`src/rtl/modexp_ctrl_if.sv`:
```
// Host and modmul connection bundle for modexp_ctrl: start/busy/done handshake,
// operands and result, plus the a/b/product link to the combinational modmul.
interface modexp_ctrl_if #(
  parameter int unsigned WIDTH     = 24,
  parameter int unsigned EXP_WIDTH = 24
);
  logic                 start;
  logic [WIDTH-1:0]     base;
  logic [EXP_WIDTH-1:0] exp;
  logic                 busy;
  logic                 done;
  logic [WIDTH-1:0]     result;
  logic [WIDTH-1:0]     mm_a;
  logic [WIDTH-1:0]     mm_b;
  logic [WIDTH-1:0]     mm_m;

  modport slave (
    input  start, base, exp, mm_m,
    output busy, done, result, mm_a, mm_b
  );

  modport master (
    output start, base, exp, mm_m,
    input  busy, done, result, mm_a, mm_b
  );
endinterface

```
`src/rtl/modexp_ctrl.sv`:
```
// Left-to-right square-and-multiply sequencer computing base^exp mod (2^24-3)
// through an external combinational modmul. Optional build macro: MODEXP_EARLY_EXIT_EN.
module modexp_ctrl #(
  parameter int unsigned WIDTH     = 24,
  parameter int unsigned EXP_WIDTH = 24
) (
  input  logic         clk,
  input  logic         reset,
  modexp_ctrl_if.slave bus
);

  localparam int unsigned IDX_W = (EXP_WIDTH > 1) ? $clog2(EXP_WIDTH) : 1;

  typedef enum logic [1:0] {IDLE, SQR, MUL, DONE} state_t;

  state_t               state_q, state_d;
  logic [WIDTH-1:0]     acc_q, acc_d;
  logic [WIDTH-1:0]     base_q, base_d;
  logic [EXP_WIDTH-1:0] exp_q, exp_d;
  logic [IDX_W-1:0]     idx_q, idx_d;
  logic                 busy_q, done_q;
  logic [WIDTH-1:0]     result_q;
  logic [WIDTH-1:0]     mm_a, mm_b;

`ifdef MODEXP_EARLY_EXIT_EN
  logic [IDX_W-1:0] msb_idx;

  // Index of the highest set exponent bit; leading zeros would only square 1.
  always_comb begin
    msb_idx = '0;
    for (int i = 0; i < EXP_WIDTH; i++) begin
      if (bus.exp[i]) msb_idx = IDX_W'(i);
    end
  end
`endif

  always_ff @(posedge clk or negedge reset) begin
    if (!reset) begin
      state_q  <= IDLE;
      acc_q    <= '0;
      base_q   <= '0;
      exp_q    <= '0;
      idx_q    <= '0;
      busy_q   <= 1'b0;
      done_q   <= 1'b0;
      result_q <= '0;
    end else begin
      state_q <= state_d;
      acc_q   <= acc_d;
      base_q  <= base_d;
      exp_q   <= exp_d;
      idx_q   <= idx_d;
      busy_q  <= (state_d != IDLE);
      done_q  <= (state_d == DONE);
      // Capture on the DONE entry edge so result is valid alongside done.
      if (state_d == DONE) result_q <= acc_d;
    end
  end

  always_comb begin
    state_d = state_q;
    acc_d   = acc_q;
    base_d  = base_q;
    exp_d   = exp_q;
    idx_d   = idx_q;
    mm_a    = '0;
    mm_b    = '0;
    unique case (state_q)
      IDLE: begin
        if (bus.start) begin
          base_d  = bus.base;
          exp_d   = bus.exp;
          acc_d   = WIDTH'(1);
`ifdef MODEXP_EARLY_EXIT_EN
          idx_d   = msb_idx;
          state_d = (bus.exp == '0) ? DONE : SQR;
`else
          idx_d   = IDX_W'(EXP_WIDTH - 1);
          state_d = SQR;
`endif
        end
      end
      SQR: begin
        mm_a  = acc_q;
        mm_b  = acc_q;
        acc_d = bus.mm_m;
        if (exp_q[idx_q]) begin
          state_d = MUL;
        end else if (idx_q == '0) begin
          state_d = DONE;
        end else begin
          idx_d = idx_q - IDX_W'(1);
        end
      end
      MUL: begin
        mm_a  = acc_q;
        mm_b  = base_q;
        acc_d = bus.mm_m;
        if (idx_q == '0) begin
          state_d = DONE;
        end else begin
          idx_d   = idx_q - IDX_W'(1);
          state_d = SQR;
        end
      end
      DONE: state_d = IDLE;
      default: state_d = IDLE;
    endcase
  end

  assign bus.mm_a   = mm_a;
  assign bus.mm_b   = mm_b;
  assign bus.busy   = busy_q;
  assign bus.done   = done_q;
  assign bus.result = result_q;

endmodule

```
`src/flat_wrapper.sv`:
```
// flat-port wrapper written by rule: the top's interface ports become plain ports
module modexp_ctrl_flat 
#(
  parameter int unsigned WIDTH     = 24,
  parameter int unsigned EXP_WIDTH = 24
)
  (clk, reset, bus_start, bus_base, bus_exp, bus_mm_m, bus_busy, bus_done, bus_result, bus_mm_a, bus_mm_b);
  modexp_ctrl_if #(.WIDTH(WIDTH), .EXP_WIDTH(EXP_WIDTH)) bus_i ();
  input  logic clk;
  input  logic reset;
  input wire logic [$bits(bus_i.start)-1:0] bus_start;
  input wire logic [$bits(bus_i.base)-1:0] bus_base;
  input wire logic [$bits(bus_i.exp)-1:0] bus_exp;
  input wire logic [$bits(bus_i.mm_m)-1:0] bus_mm_m;
  output wire logic [$bits(bus_i.busy)-1:0] bus_busy;
  output wire logic [$bits(bus_i.done)-1:0] bus_done;
  output wire logic [$bits(bus_i.result)-1:0] bus_result;
  output wire logic [$bits(bus_i.mm_a)-1:0] bus_mm_a;
  output wire logic [$bits(bus_i.mm_b)-1:0] bus_mm_b;
  assign bus_i.start = bus_start;
  assign bus_i.base = bus_base;
  assign bus_i.exp = bus_exp;
  assign bus_i.mm_m = bus_mm_m;
  assign bus_busy = bus_i.busy;
  assign bus_done = bus_i.done;
  assign bus_result = bus_i.result;
  assign bus_mm_a = bus_i.mm_a;
  assign bus_mm_b = bus_i.mm_b;
  modexp_ctrl #(.WIDTH(WIDTH), .EXP_WIDTH(EXP_WIDTH)) u_core (.clk(clk), .reset(reset), .bus(bus_i));
endmodule
```
`config.mk`:
```
export PLATFORM = asap7
export DESIGN_NAME = modexp_ctrl_flat
export DESIGN_NICKNAME = d
export VERILOG_FILES = /design/src/rtl/modexp_ctrl_if.sv /design/src/rtl/modexp_ctrl.sv /design/src/flat_wrapper.sv
export SDC_FILE = /design/constraint.sdc
export NUM_CORES = 1
export LEC_CHECK = 0
export BUFFER_PORTS_ARGS = -buffer_cell BUFx3_ASAP7_75t_R
export CAP_MARGIN = 20
export CORE_ASPECT_RATIO = 0.8
export CORE_UTILIZATION = 30
export CORNER = BC
export CTS_CLUSTER_DIAMETER = 10
export CTS_CLUSTER_SIZE = 12
export DETAILED_ROUTE_END_ITERATION = 8
export GPL_ROUTABILITY_DRIVEN = 0
export PLACE_DENSITY = 0.58
export SETUP_SLACK_MARGIN = 50.0
export SLEW_MARGIN = 25
export SYNTH_ARGS = -nofsm -noshare
export SYNTH_HDL_FRONTEND = slang
export SYNTH_SLANG_ARGS = --single-unit
```
`constraint.sdc`:
```
# times in ps, capacitances in fF
create_clock -name clk -period 240 [get_ports clk]
set_input_delay 36 -clock clk [delete_from_list [all_inputs] [get_ports clk]]
set_output_delay 36 -clock clk [all_outputs]
set_load 0.5 [all_outputs]
```
Word-level counts from Yosys, hierarchy flattened
Index checks and enable logic that the tools add are counted.
{"block": "classes", "n_reduce_logical": 7, "eq_ne": 6, "magnitude_cmp": 1, "muxes": 15, "n_addsub": 1}
{"operator": "case mux 24 bit (2 select lines)", "count": 2}
{"operator": "two-way mux 24 bit", "count": 2}
{"operator": "two-way mux 5 bit", "count": 3}
{"operator": "case mux 5 bit (3 select lines)", "count": 1}
{"operator": "two-way mux 2 bit", "count": 4}
{"operator": "case mux 2 bit (4 select lines)", "count": 1}
{"operator": "equality test 2 bit (second input constant)", "count": 3}
{"operator": "less-than comparator 5 x 6 -> 1 bit (second input constant)", "count": 1}
{"operator": "binary-select mux 1 bit (select 5 bit)", "count": 1}
{"operator": "logical NOT 5 bit", "count": 1}
{"operator": "subtractor 5 x 1 -> 5 bit (second input constant)", "count": 1}
{"operator": "inequality test 2 bit (second input constant)", "count": 2}
{"operator": "AND reduction 3 bit", "count": 1}
{"operator": "nonzero test 3 bit", "count": 1}
{"operator": "equality test 2 x 1 -> 1 bit (second input constant)", "count": 1}
{"operator": "logical NOT 2 bit", "count": 1}
{"operator": "AND reduction 2 bit", "count": 1}
{"operator": "nonzero test 2 bit", "count": 1}
{"operator": "OR reduction 2 bit", "count": 1}
{"operator": "two-way mux 1 bit", "count": 1}
{"block": "totals", "ff_bits": 105, "output_inout_bits": 74, "elab_cells": 38, "inputBits": 75}

Logic depth before layout (Yosys ltp)
Gate-level depths: netlist of the first run.
{"block": "logic_depth", "depth_word": 5, "ltp_mapped": 10, "depth_no_buf": 7}

Least setup slack after synthesis of the first run
No wires, ideal clock.
{"block": "synth_path", "kind": "register to register", "start": "reg u_core.idx_q[0]", "end": "reg u_core.result_q[14] (netlist: u_core.bus.result[14])", "path_buffers": 2, "path_stages_with_launch": 10, "period_less_slack_ps": 252.9, "setup_time_ps": 14.8, "required_time_ps": 225.2, "arrival_time_ps": 238.1, "setup_slack_ps": -12.9, "path_cell_list": "DFFASRHQNx1 -> BUFx6f -> NAND2x1 -> OA211x2 -> OA21x2 -> OR4x2 -> NAND3x2 -> BUFx3 -> AO32x1 -> AO221x2"}
{"block": "synth_between", "elab_chain_len": 5, "word_cells_on_any_way": 8, "classes_between": "1 x eq/ne; 6 x mux; 1 x reduce/logical"}
{"element": "start: declaration", "line_no": "modexp_ctrl.sv:20", "source": "logic [IDX_W-1:0] idx_q, idx_d;"}
{"element": "start signal: assignment", "line_no": "modexp_ctrl.sv:52", "source": "idx_q <= idx_d;"}
{"element": "binary-select mux 1 bit (select 5 bit) / logical NOT 5 bit (equally long branches)", "line_no": "modexp_ctrl.sv:87, modexp_ctrl.sv:89, modexp_ctrl.sv:99"}
{"element": "two-way mux 1 bit (not written as such) / two-way mux 2 bit (equally long branches)", "line_no": "modexp_ctrl.sv:87, modexp_ctrl.sv:89"}
{"element": "two-way mux 2 bit", "line_no": "modexp_ctrl.sv:87", "source": "if (exp_q[idx_q]) begin"}
{"element": "case mux 2 bit (4 select lines) *", "line_no": "modexp_ctrl.sv:68", "source": "unique case (state_q)"}
{"element": "equality test 2 bit *", "line_no": "modexp_ctrl.sv:56", "source": "if (state_d == DONE) result_q <= acc_d;"}
{"element": "end signal: assignment", "line_no": "modexp_ctrl.sv:46", "source": "result_q <= '0;"}
{"element": "end signal: assignment", "line_no": "modexp_ctrl.sv:56"}
{"element": "end: declaration", "line_no": "modexp_ctrl.sv:22", "source": "logic [WIDTH-1:0] result_q;"}
Mark *: on every way between the ends. The rest lies on a longest branch, timed or not. The select of a mux whose other input is x is not followed.
A chain may end at the register's enable or synchronous reset.

Final worst setup path of the first run
{"block": "layout_path", "start": "reg u_core.idx_q[0]", "end": "reg u_core.result_q[6] (netlist: u_core.bus.result[6])"}
Same word-level chain as after synthesis.

==> reports/results.txt, run 1 <==
clock share of power: 0.074
TritonCTS clock tree: built
CP most frequent cell: BUFx6f
Buf/Inv on CP: 3
critical path cell sequence: BUFx6f -> BUFx6f -> NAND2x1 -> OA211x2 -> OR3x1 -> AO21x2 -> NAND3x2 -> BUFx6f -> AO32x1 -> AO221x2
hpwl dp: 1660 um
Sw Share: 0.414
most frequent cells in the layout: 196 x BUFx3, 105 x DFFASRHQNx1, 105 x TIEHIx1, 79 x AO21x1, 71 x BUFx2
Die Y: 17.1 um
pin count of the biggest net entering global routing: 46
count of final setup violators: 57
Worst Max-Slew Pin Slew: 137 ps
die area: 359 um2
Post-Synthesis Cells: 591
share of layout cells above drive strength 1: 0.502
Total GRT Usage: 0.0852
Largest stage delay, worst path: 48 ps
Layout Skew: 4.47 ps
vias per cell: 6.85
Netlist Area Pre-Place: 86.1 um2
Synth area leaders: DFFASRHQNx1 46%, AO21x1 8.1%, OAI22x1 8.1%, NOR2x1 6.8%, AND2x2 3.9%
Critical Path End Type: flip-flop
starting density of the core: 0.307
# port buffers: 148
area leader, netlist: DFFASRHQNx1
# DRC: 0
DRT antenna net count: 0
Worst-path clk slew: 23 ps
post-synth top area share: 0.463
Seq pwr share: 0.264
post-synthesis average cell area: 0.146 um2
slowest CP cell: DFFASRHQNx1
Worst Path Required: 277 ps
Final WS setup: -12.0 ps
minimum clock period: 252 ps
Synth Flop Type: DFFASRHQNx1
Routed Wire Length: 2590 um
failing checks: setup timing
RSZ-0062 raised after global routing: true
Root Driver: BUFx4
WL/cell: 2.36 um
maxcap violations: 0
synth-to-layout area growth: 49.3%
M2 WL: 1030 um
Crit Path Class: flip-flop to flip-flop
grt total ovfl: 0
post-route clock period utilization: 1.05
post-synth cell types: 33
sequential area share after synthesis: 0.463
Yosys warnings: 1
die width: 20.9 um
CTS Buf Count: 9
status: complete, but fails checks
Ant. Diodes: 0
CTS Buffer Depth: 2
worst hold margin: 1.42 ps
Post-synth ARST share: 1.00
share of total power in combinational logic: 0.662
worst-skew pair later-pin latency: 51 ps
Internal Power: 2.86 mW
Arr. time, crit path: 289 ps
via count: 7517
Nets: 1059
delay-heaviest family, CP: compound AO/OA/AOI/OAI gates
Final Non-Filler Cells: 1098
#FFs+latches synth: 105
I/O pin cnt: 149
Sink Count: 105
Tightest Hold Check Type: primary input to async pin
M3 Wirelength: 1160 um
most common cell after layout, fill and taps aside: BUFx3
fillers: 1400
core area: 281 um2
Slew HR: 0.570
startpoint types: flip-flop
Rows: 55
DR iter-0 viols: 174
WL M4: 344 um
NetSw: 2.02 mW
Pwr per Cell Area: 38000 nW/um2
Final Max Tran Viols: 0
dpl cells: 949
H-tree levels: 3
DR pass1 iterations: 4
peak supply drop: 11.8 mV
worst-path fanout max: 10
first-pass GRT wire length: 3830 um
Leakage: 73.7 nW
setup TNS: -308 ps
Max Clk Rate: 3970 MHz
number of global-route vias before repair: 6859
Final Hold Fails: 0
-- power groups by stage --
stage,combinational (mW),clock [mW],sequential [mW]
floorplan,1.76,0,1.21
global placement,2.27,0,1.25
detailed placement,2.27,0,1.25
CTS,2.93,0.368,1.25
global route,3.35,0.381,1.31
finish,3.23,0.361,1.29
-- metal layers --
metal | up-vias | GRT usage | part of all wire
M7 | - | 0 | 0
M6 | 0 | 0 | 0
M2 | 4157 | 0.210 | 0.40
M4 | 74 | 0.0400 | 0.13
M5 | 0 | 0.0184 | 0.024
M3 | 540 | 0.153 | 0.45
M1 | 2746 | - | -
-- cell families after synthesis --
group	share of synthesized area
buffers and inverters	0.0823
XOR/XNOR	0.00373
flip-flops	0.463
AND/OR/NAND/NOR	0.172
other	0.000508
AO/OA/AOI/OAI	0.279
-- per-stage QoR --
stage | setup WS (ps) | util | area (um2) | power (mW)
after floorplan | -12.5 | - | 91.1 | 2.98
after detailed placement | -13.0 | 0.383 | 107 | 3.53
after CTS | -10.1 | 0.438 | 123 | 4.55
after global placement | -11.5 | 0.383 | 107 | 3.52
final | -12.0 | 0.458 | 128 | 4.88
after global routing | -19.1 | 0.458 | 128 | 5.04
-- area by class of cell --
type | count | area (um2) | area share
inverter | 65 | 2.95 | 0.0229
clock buffer | 11 | 1.22 | 0.00953
multi-input combinational | 373 | 43.9 | 0.342
tap | 110 | 3.21 | 0.0250
timing repair buffer | 325 | 32.4 | 0.252
sequential | 105 | 39.8 | 0.310
clock inverter | 4 | 0.335 | 0.00261
tie | 105 | 4.59 | 0.0358
-- Yosys cell counts (3+ instances only) --
library cell,n
BUFx3,3
OR2x2,5
AND3x1,28
AND2x2,38
NAND2x1,19
NOR2x1,67
AO221x2,18
INVx1,63
AO21x1,80
BUFx2,39
AO22x1,4
OAI22x1,48
BUFx6f,6
OR3x1,3
AO221x1,5
OA21x2,10
OA211x2,5
AOI21x1,3
AO32x1,24
DFFASRHQNx1,105
-- flip-flops by register name, indices dropped and copies added, names as in the netlist --
register	cells
u_core.acc_q	24
u_core.base_q	24
u_core.bus.result	24
u_core.exp_q	24
u_core.idx_q	5
u_core.state_q	2
u_core.bus.busy	1
u_core.bus.done	1
-- worst register-to-register path, stage by stage, from the launching register on --
cell         delay [ps]
DFFASRHQNx1          48
BUFx6f               18
BUFx6f               15
NAND2x1               5
OA211x2              25
OR3x1                21
AO21x2               25
NAND3x2              20
BUFx6f               20
AO32x1               20
AO221x2              21
-- worst paths after layout --
path | start | end | slack [ps] | depth (start not counted)
setup / recovery | u_core.idx_q[0] | u_core.bus.result[6] | -12 | 10
hold / removal | reset | u_core.acc_q[10] | 1 | 2
setup reg to reg | u_core.idx_q[0] | u_core.bus.result[6] | -12 | 10
hold reg to reg | u_core.exp_q[13] | u_core.exp_q[13] | 49 | 2
max in group asynchronous | reset | u_core.exp_q[0] | 147 | 3
min in group clk | bus_exp[9] | u_core.exp_q[9] | 5 | 3
-- repair_timing --
item                       4_1_cts  5_1_grt
setup endpoints to repair      121      128
hold buffers                    69        0
pin swaps                       24       29
setup buffers                   32       13
gates resized for setup         96       69
gates cloned                    15        5
hold endpoints to repair        84        0
(Power assumes the default switching activity.)
==> inputs of run 2 (changes only) <==
CORE_UTILIZATION = 50   (was 30)
PLACE_DENSITY = 0.83   (was 0.58)
==> reports/results.txt, run 2 (synthesized netlist as in run 1, its figures left out) <==
status: complete, but fails checks (unchanged)
failing checks: setup timing (unchanged)
Final WS setup: -18.3 ps (was -12.0 ps)
Arr. time, crit path: 296 ps (was 289 ps)
Nets: 1050 (was 1059)
GR Util M3: 0.241 (was 0.153)
die width: 16.7 um (was 20.9 um)
M2 WL: 764 um (was 1030 um)
Pwr per Cell Area: 37600 nW/um2 (was 38000 nW/um2)
Worst-path clk slew: 23 ps (about the same)
WL M4: 434 um (was 344 um)
Final Hold Fails: 0 (unchanged)
delay-heaviest family, CP: compound AO/OA/AOI/OAI gates (unchanged)
Root Driver: BUFx4 (unchanged)
Slew HR: 0.660 (was 0.570)
DR iter-0 viols: 271 (was 174)
Routed Wire Length: 2470 um (was 2590 um)
grt peak-use layer: M2 (unchanged)
CTS Buffer Depth: 2 (unchanged)
worst-skew pair later-pin latency: 53 ps (was 51 ps)
vias per cell: 7.43 (was 6.85)
grt total ovfl: 0 (unchanged)
post-route clock period utilization: 1.08 (was 1.05)
Ant. Diodes: 0 (unchanged)
WL/cell: 2.31 um (was 2.36 um)
maxcap violations: 0 (unchanged)
Critical Path End Type: flip-flop (unchanged)
Largest stage delay, worst path: 52 ps (was 48 ps)
DRT antenna net count: 0 (unchanged)
peak supply drop: 15.1 mV (was 11.8 mV)
# port buffers: 148 (unchanged)
hpwl dp: 1490 um (was 1660 um)
share of layout cells above drive strength 1: 0.469 (was 0.502)
I/O pin cnt: 149 (unchanged)
Leakage: 69.6 nW (was 73.7 nW)
setup TNS: -434 ps (was -308 ps)
H-tree levels: 3 (unchanged)
Final Max Tran Viols: 0 (unchanged)
via count: 7916 (was 7517)
fillers: 662 (was 1400)
worst hold margin: 2.37 ps (was 1.42 ps)
first-pass GRT wire length: 3650 um (was 3830 um)
routing usage on M2: 0.279 (was 0.210)
most common cell after layout, fill and taps aside: BUFx3 (unchanged)
minimum clock period: 258 ps (was 252 ps)
Total GRT Usage: 0.123 (was 0.0852)
count of final setup violators: 52 (was 57)
Sink Count: 105 (unchanged)
grt M4 use: 0.0487 (was 0.0400)
Worst Path Required: 278 ps (was 277 ps)
Buf/Inv on CP: 3 (unchanged)
Tightest Hold Check Type: primary input to async pin (unchanged)
pin count of the biggest net entering global routing: 45 (was 46)
core area: 170 um2 (was 281 um2)
RSZ-0062 raised after global routing: true (unchanged)
DR pass1 iterations: 4 (unchanged)
Max Clk Rate: 3870 MHz (was 3970 MHz)
Layout Skew: 5.49 ps (was 4.47 ps)
critical path cell sequence: BUFx6f -> BUFx12f -> NAND2x2 -> OA211x2 -> OR3x1 -> AO21x2 -> NAND3x2 -> BUFx6f -> AO32x1 -> AO221x2 (was BUFx6f -> BUFx6f -> NAND2x1 -> OA211x2 -> OR3x1 -> AO21x2 -> NAND3x2 -> BUFx6f -> AO32x1 -> AO221x2)
slowest CP cell: DFFASRHQNx1 (unchanged)
startpoint types: flip-flop (unchanged)
synth-to-layout area growth: 44.4% (was 49.3%)
CP most frequent cell: BUFx6f (unchanged)
CTS Buf Count: 9 (unchanged)
starting density of the core: 0.506 (was 0.307)
Crit Path Class: flip-flop to flip-flop (unchanged)
most frequent cells in the layout: 196 x BUFx3, 105 x DFFASRHQNx1, 105 x TIEHIx1, 79 x AO21x1, 73 x BUFx2 (was 196 x BUFx3, 105 x DFFASRHQNx1, 105 x TIEHIx1, 79 x AO21x1, 71 x BUFx2)
worst-path fanout max: 9 (was 10)
TritonCTS clock tree: built (unchanged)
Rows: 43 (was 55)
Worst Max-Slew Pin Slew: 109 ps (was 137 ps)
number of global-route vias before repair: 7148 (was 6859)
M3 Wirelength: 1180 um (was 1160 um)
# DRC: 0 (unchanged)
die area: 229 um2 (was 359 um2)
Die Y: 13.7 um (was 17.1 um)
run 2: cell types whose count changed in the layout (fill, tap and decap cells not counted), moves of 2 or more:
cell and change:
AND2x2 +3, AND2x4 -3, BUFx12f -4, BUFx2 +2
BUFx4 -2, BUFx6f -5, INVx2 +2, INVx3 -4
INVx5 +2, NOR2x1 +30, NOR2x2 -30
run 2: through the flow:
stage	setup slack, ps	cell area, um2	total power [mW]	util	instances
after CTS	-12.5	120	4.38	0.706	1046
after global routing	-20.9	124	4.78	0.731	1066
after floorplan	-12.5	91.1	2.98	-	695
after detailed placement	-17.6	106	3.48	0.624	919
final	-18.3	124	4.67	0.731	1066
after global placement	-10.7	106	3.44	0.624	919
run 2: power by group:
part | internal [mW] | total (mW) | leakage [nW] | switching [mW]
Clock | 0.129 | 0.374 | 1.31 | 0.245
Combinational | 1.60 | 3.03 | 55.8 | 1.43
Sequential | 0.975 | 1.27 | 12.4 | 0.294
run 2: path summary, 6_finish.rpt:
kind,start,endpoint,slack (ps),cells past startpoint
max in group asynchronous,reset,u_core.base_q[23],162,3
min,reset,u_core.bus.result[2],2,2
min in group clk,bus_base[18],u_core.base_q[18],6,3
max reg2reg,u_core.idx_q[0],u_core.bus.result[8],-18,10
max,u_core.idx_q[0],u_core.bus.result[8],-18,10
min reg2reg,u_core.exp_q[9],u_core.exp_q[9],49,2
run 2: routing by layer:
metal  up-vias  part of all wire
M7           -                 0
M2        4129              0.31
M6           0                 0
M5           2             0.036
M4         131              0.18
M1        2728                 -
M3         926              0.48
run 2: timing repair:
| item | CTS | global route |
|---|---|---|
| hold endpoints to repair | 100 | 0 |
| setup buffers | 29 | 11 |
| pin swaps | 12 | 22 |
| gates resized for setup | 68 | 47 |
| hold buffers | 70 | 0 |
| setup endpoints to repair | 125 | 100 |
| gates cloned | 12 | 9 |
run 2: layout make-up:
class,count,area (um2),area share
inverter,65,2.93,0.0236
tap,86,2.51,0.0202
sequential,105,39.8,0.320
clock buffer,10,1.09,0.00880
clock inverter,6,0.816,0.00657
multi-input combinational,373,41.9,0.338
tie,105,4.59,0.0370
timing repair buffer,316,30.5,0.246
==> inputs of run 3 (changes only) <==
CORE_UTILIZATION = 31   (was 50)
PLACE_DENSITY = 0.59   (was 0.83)
==> reports/results.txt, run 3 (synthesized netlist as in run 1, its figures left out) <==
pin count of the biggest net entering global routing: 61 (was 45)
first-pass GRT wire length: 3670 um (was 3650 um)
count of final setup violators: 70 (was 52)
H-tree levels: 3 (unchanged)
Die Y: 16.9 um (was 13.7 um)
share of layout cells above drive strength 1: 0.473 (was 0.469)
Pwr per Cell Area: 36800 nW/um2 (was 37600 nW/um2)
via count: 7437 (was 7916)
peak supply drop: 11.4 mV (was 15.1 mV)
Max Clk Rate: 3920 MHz (was 3870 MHz)
synth-to-layout area growth: 45.2% (was 44.4%)
Tightest Hold Check Type: primary input to flip-flop (was primary input to async pin)
hpwl dp: 1590 um (was 1490 um)
grt total ovfl: 0 (unchanged)
Routed Wire Length: 2510 um (was 2470 um)
Layout Skew: 5.34 ps (was 5.49 ps)
vias per cell: 6.84 (was 7.43)
TritonCTS clock tree: built (unchanged)
Worst-path clk slew: 23 ps (about the same)
die width: 20.6 um (was 16.7 um)
total power: 4.60 mW (was 4.67 mW)
dpl cells: 942 (was 919)
Final Max Tran Viols: 0 (unchanged)
post-route clock period utilization: 1.06 (was 1.08)
most frequent cells in the layout: 196 x BUFx3, 105 x DFFASRHQNx1, 105 x TIEHIx1, 79 x AO21x1, 72 x BUFx2 (was 196 x BUFx3, 105 x DFFASRHQNx1, 105 x TIEHIx1, 79 x AO21x1, 73 x BUFx2)
Final WS setup: -14.9 ps (was -18.3 ps)
Final Non-Filler Cells: 1087 (was 1066)
Cell Area, Placed: 107 um2 (was 106 um2)
Reg2Reg Setup Slack: -15 ps (was -18 ps)
Leakage: 70.5 nW (was 69.6 nW)
worst hold margin: 3.89 ps (was 2.37 ps)
Arr. time, crit path: 304 ps (was 296 ps)
dpl ws: -10.1 ps (was -17.6 ps)
Worst Max-Slew Pin Slew: 122 ps (was 109 ps)
Rows: 54 (was 43)
minimum clock period: 255 ps (was 258 ps)
starting density of the core: 0.318 (was 0.506)
I/O pin cnt: 149 (unchanged)
most common cell after layout, fill and taps aside: BUFx3 (unchanged)
WL/cell: 2.30 um (was 2.31 um)
DR iter-0 viols: 211 (was 271)
Total GRT Usage: 0.0845 (was 0.123)
worst-path fanout max: 12 (was 9)
core area: 271 um2 (was 170 um2)
DRT antenna net count: 0 (unchanged)
Nets: 1049 (was 1050)
Crit Path Class: flip-flop to flip-flop (unchanged)
failing checks: setup timing (unchanged)
RSZ-0062 raised after global routing: true (unchanged)
Root Driver: BUFx4 (unchanged)
die area: 349 um2 (was 229 um2)
Critical Path End Type: flip-flop (unchanged)
Ant. Diodes: 0 (unchanged)
CTS Buffer Depth: 2 (unchanged)
# port buffers: 148 (unchanged)
DR pass1 iterations: 4 (unchanged)
Slew HR: 0.620 (was 0.660)
maxcap violations: 0 (unchanged)
post-route cell area: 125 um2 (was 124 um2)
fillers: 1370 (was 662)
# DRC: 0 (unchanged)
number of global-route vias before repair: 6502 (was 7148)
Worst Path Required: 289 ps (was 278 ps)
CTS Buf Count: 9 (unchanged)
worst-skew pair later-pin latency: 52 ps (was 53 ps)
Final Hold Fails: 0 (unchanged)
Sink Count: 105 (unchanged)
startpoint types: flip-flop (unchanged)
status: complete, but fails checks (unchanged)
## run 3: path summary, 6_finish.rpt
check / start / endpoint / cells after the start
min in group asynchronous: reset / u_core.base_q[10] / 3
max reg2reg: u_core.idx_q[0] / u_core.bus.result[11] / 9
min reg2reg: u_core.exp_q[0] / u_core.exp_q[0] / 2
max in group asynchronous: reset / u_core.base_q[20] / 3
max: u_core.idx_q[0] / u_core.bus.result[11] / 9
min: bus_exp[9] / u_core.exp_q[9] / 3
## run 3: critical path: stages (launching register included)
cell         delay, ps
DFFASRHQNx1         48
BUFx6f              19
NAND2x1              6
OA211x2             25
OA21x2              17
OR4x2               37
BUFx3               18
AO31x2              23
AO32x1              30
AO221x2             24
## run 3: area by class of cell
type	count	area (um2)	share of cell area
clock buffers	12	1.30	0.0104
clock inverters	4	0.321	0.00257
inverters	65	2.95	0.0236
multi-input cells	372	42.2	0.337
flip-flops and latches	105	39.8	0.318
well taps	108	3.15	0.0252
tie cells	105	4.59	0.0367
repair buffers	316	30.7	0.246
## run 3: repair_timing
action | in CTS | in global routing
setup endpoints to repair | 122 | 136
hold buffers | 69 | 0
gates resized for setup | 70 | 44
pin swaps | 15 | 11
gates cloned | 12 | 6
endpoints found under the hold margin | 83 | 0
setup buffers | 22 | 20
## run 3: metal layers
| layer | track usage | up-vias | wire (um) |
|---|---|---|---|
| M7 | 0 | - | 0 |
| M6 | 0 | 0 | 0 |
| M5 | 0.0180 | 0 | 67 |
| M4 | 0.0363 | 68 | 298 |
| M3 | 0.152 | 504 | 1110 |
| M2 | 0.209 | 4141 | 1030 |
| M1 | - | 2724 | - |
## run 3: where the power goes
part           switching [mW]  leakage, nW  internal (mW)
clock network           0.227         1.23          0.139
logic                    1.40         56.8           1.57
registers               0.293         12.4          0.976
## run 3: stage by stage
step	TNS [ps]	utilization
floorplan	-209	-
global placement	-172	0.396
detailed placement	-195	0.396
CTS	-454	0.445
global route	-1029	0.461
finish	-591	0.461
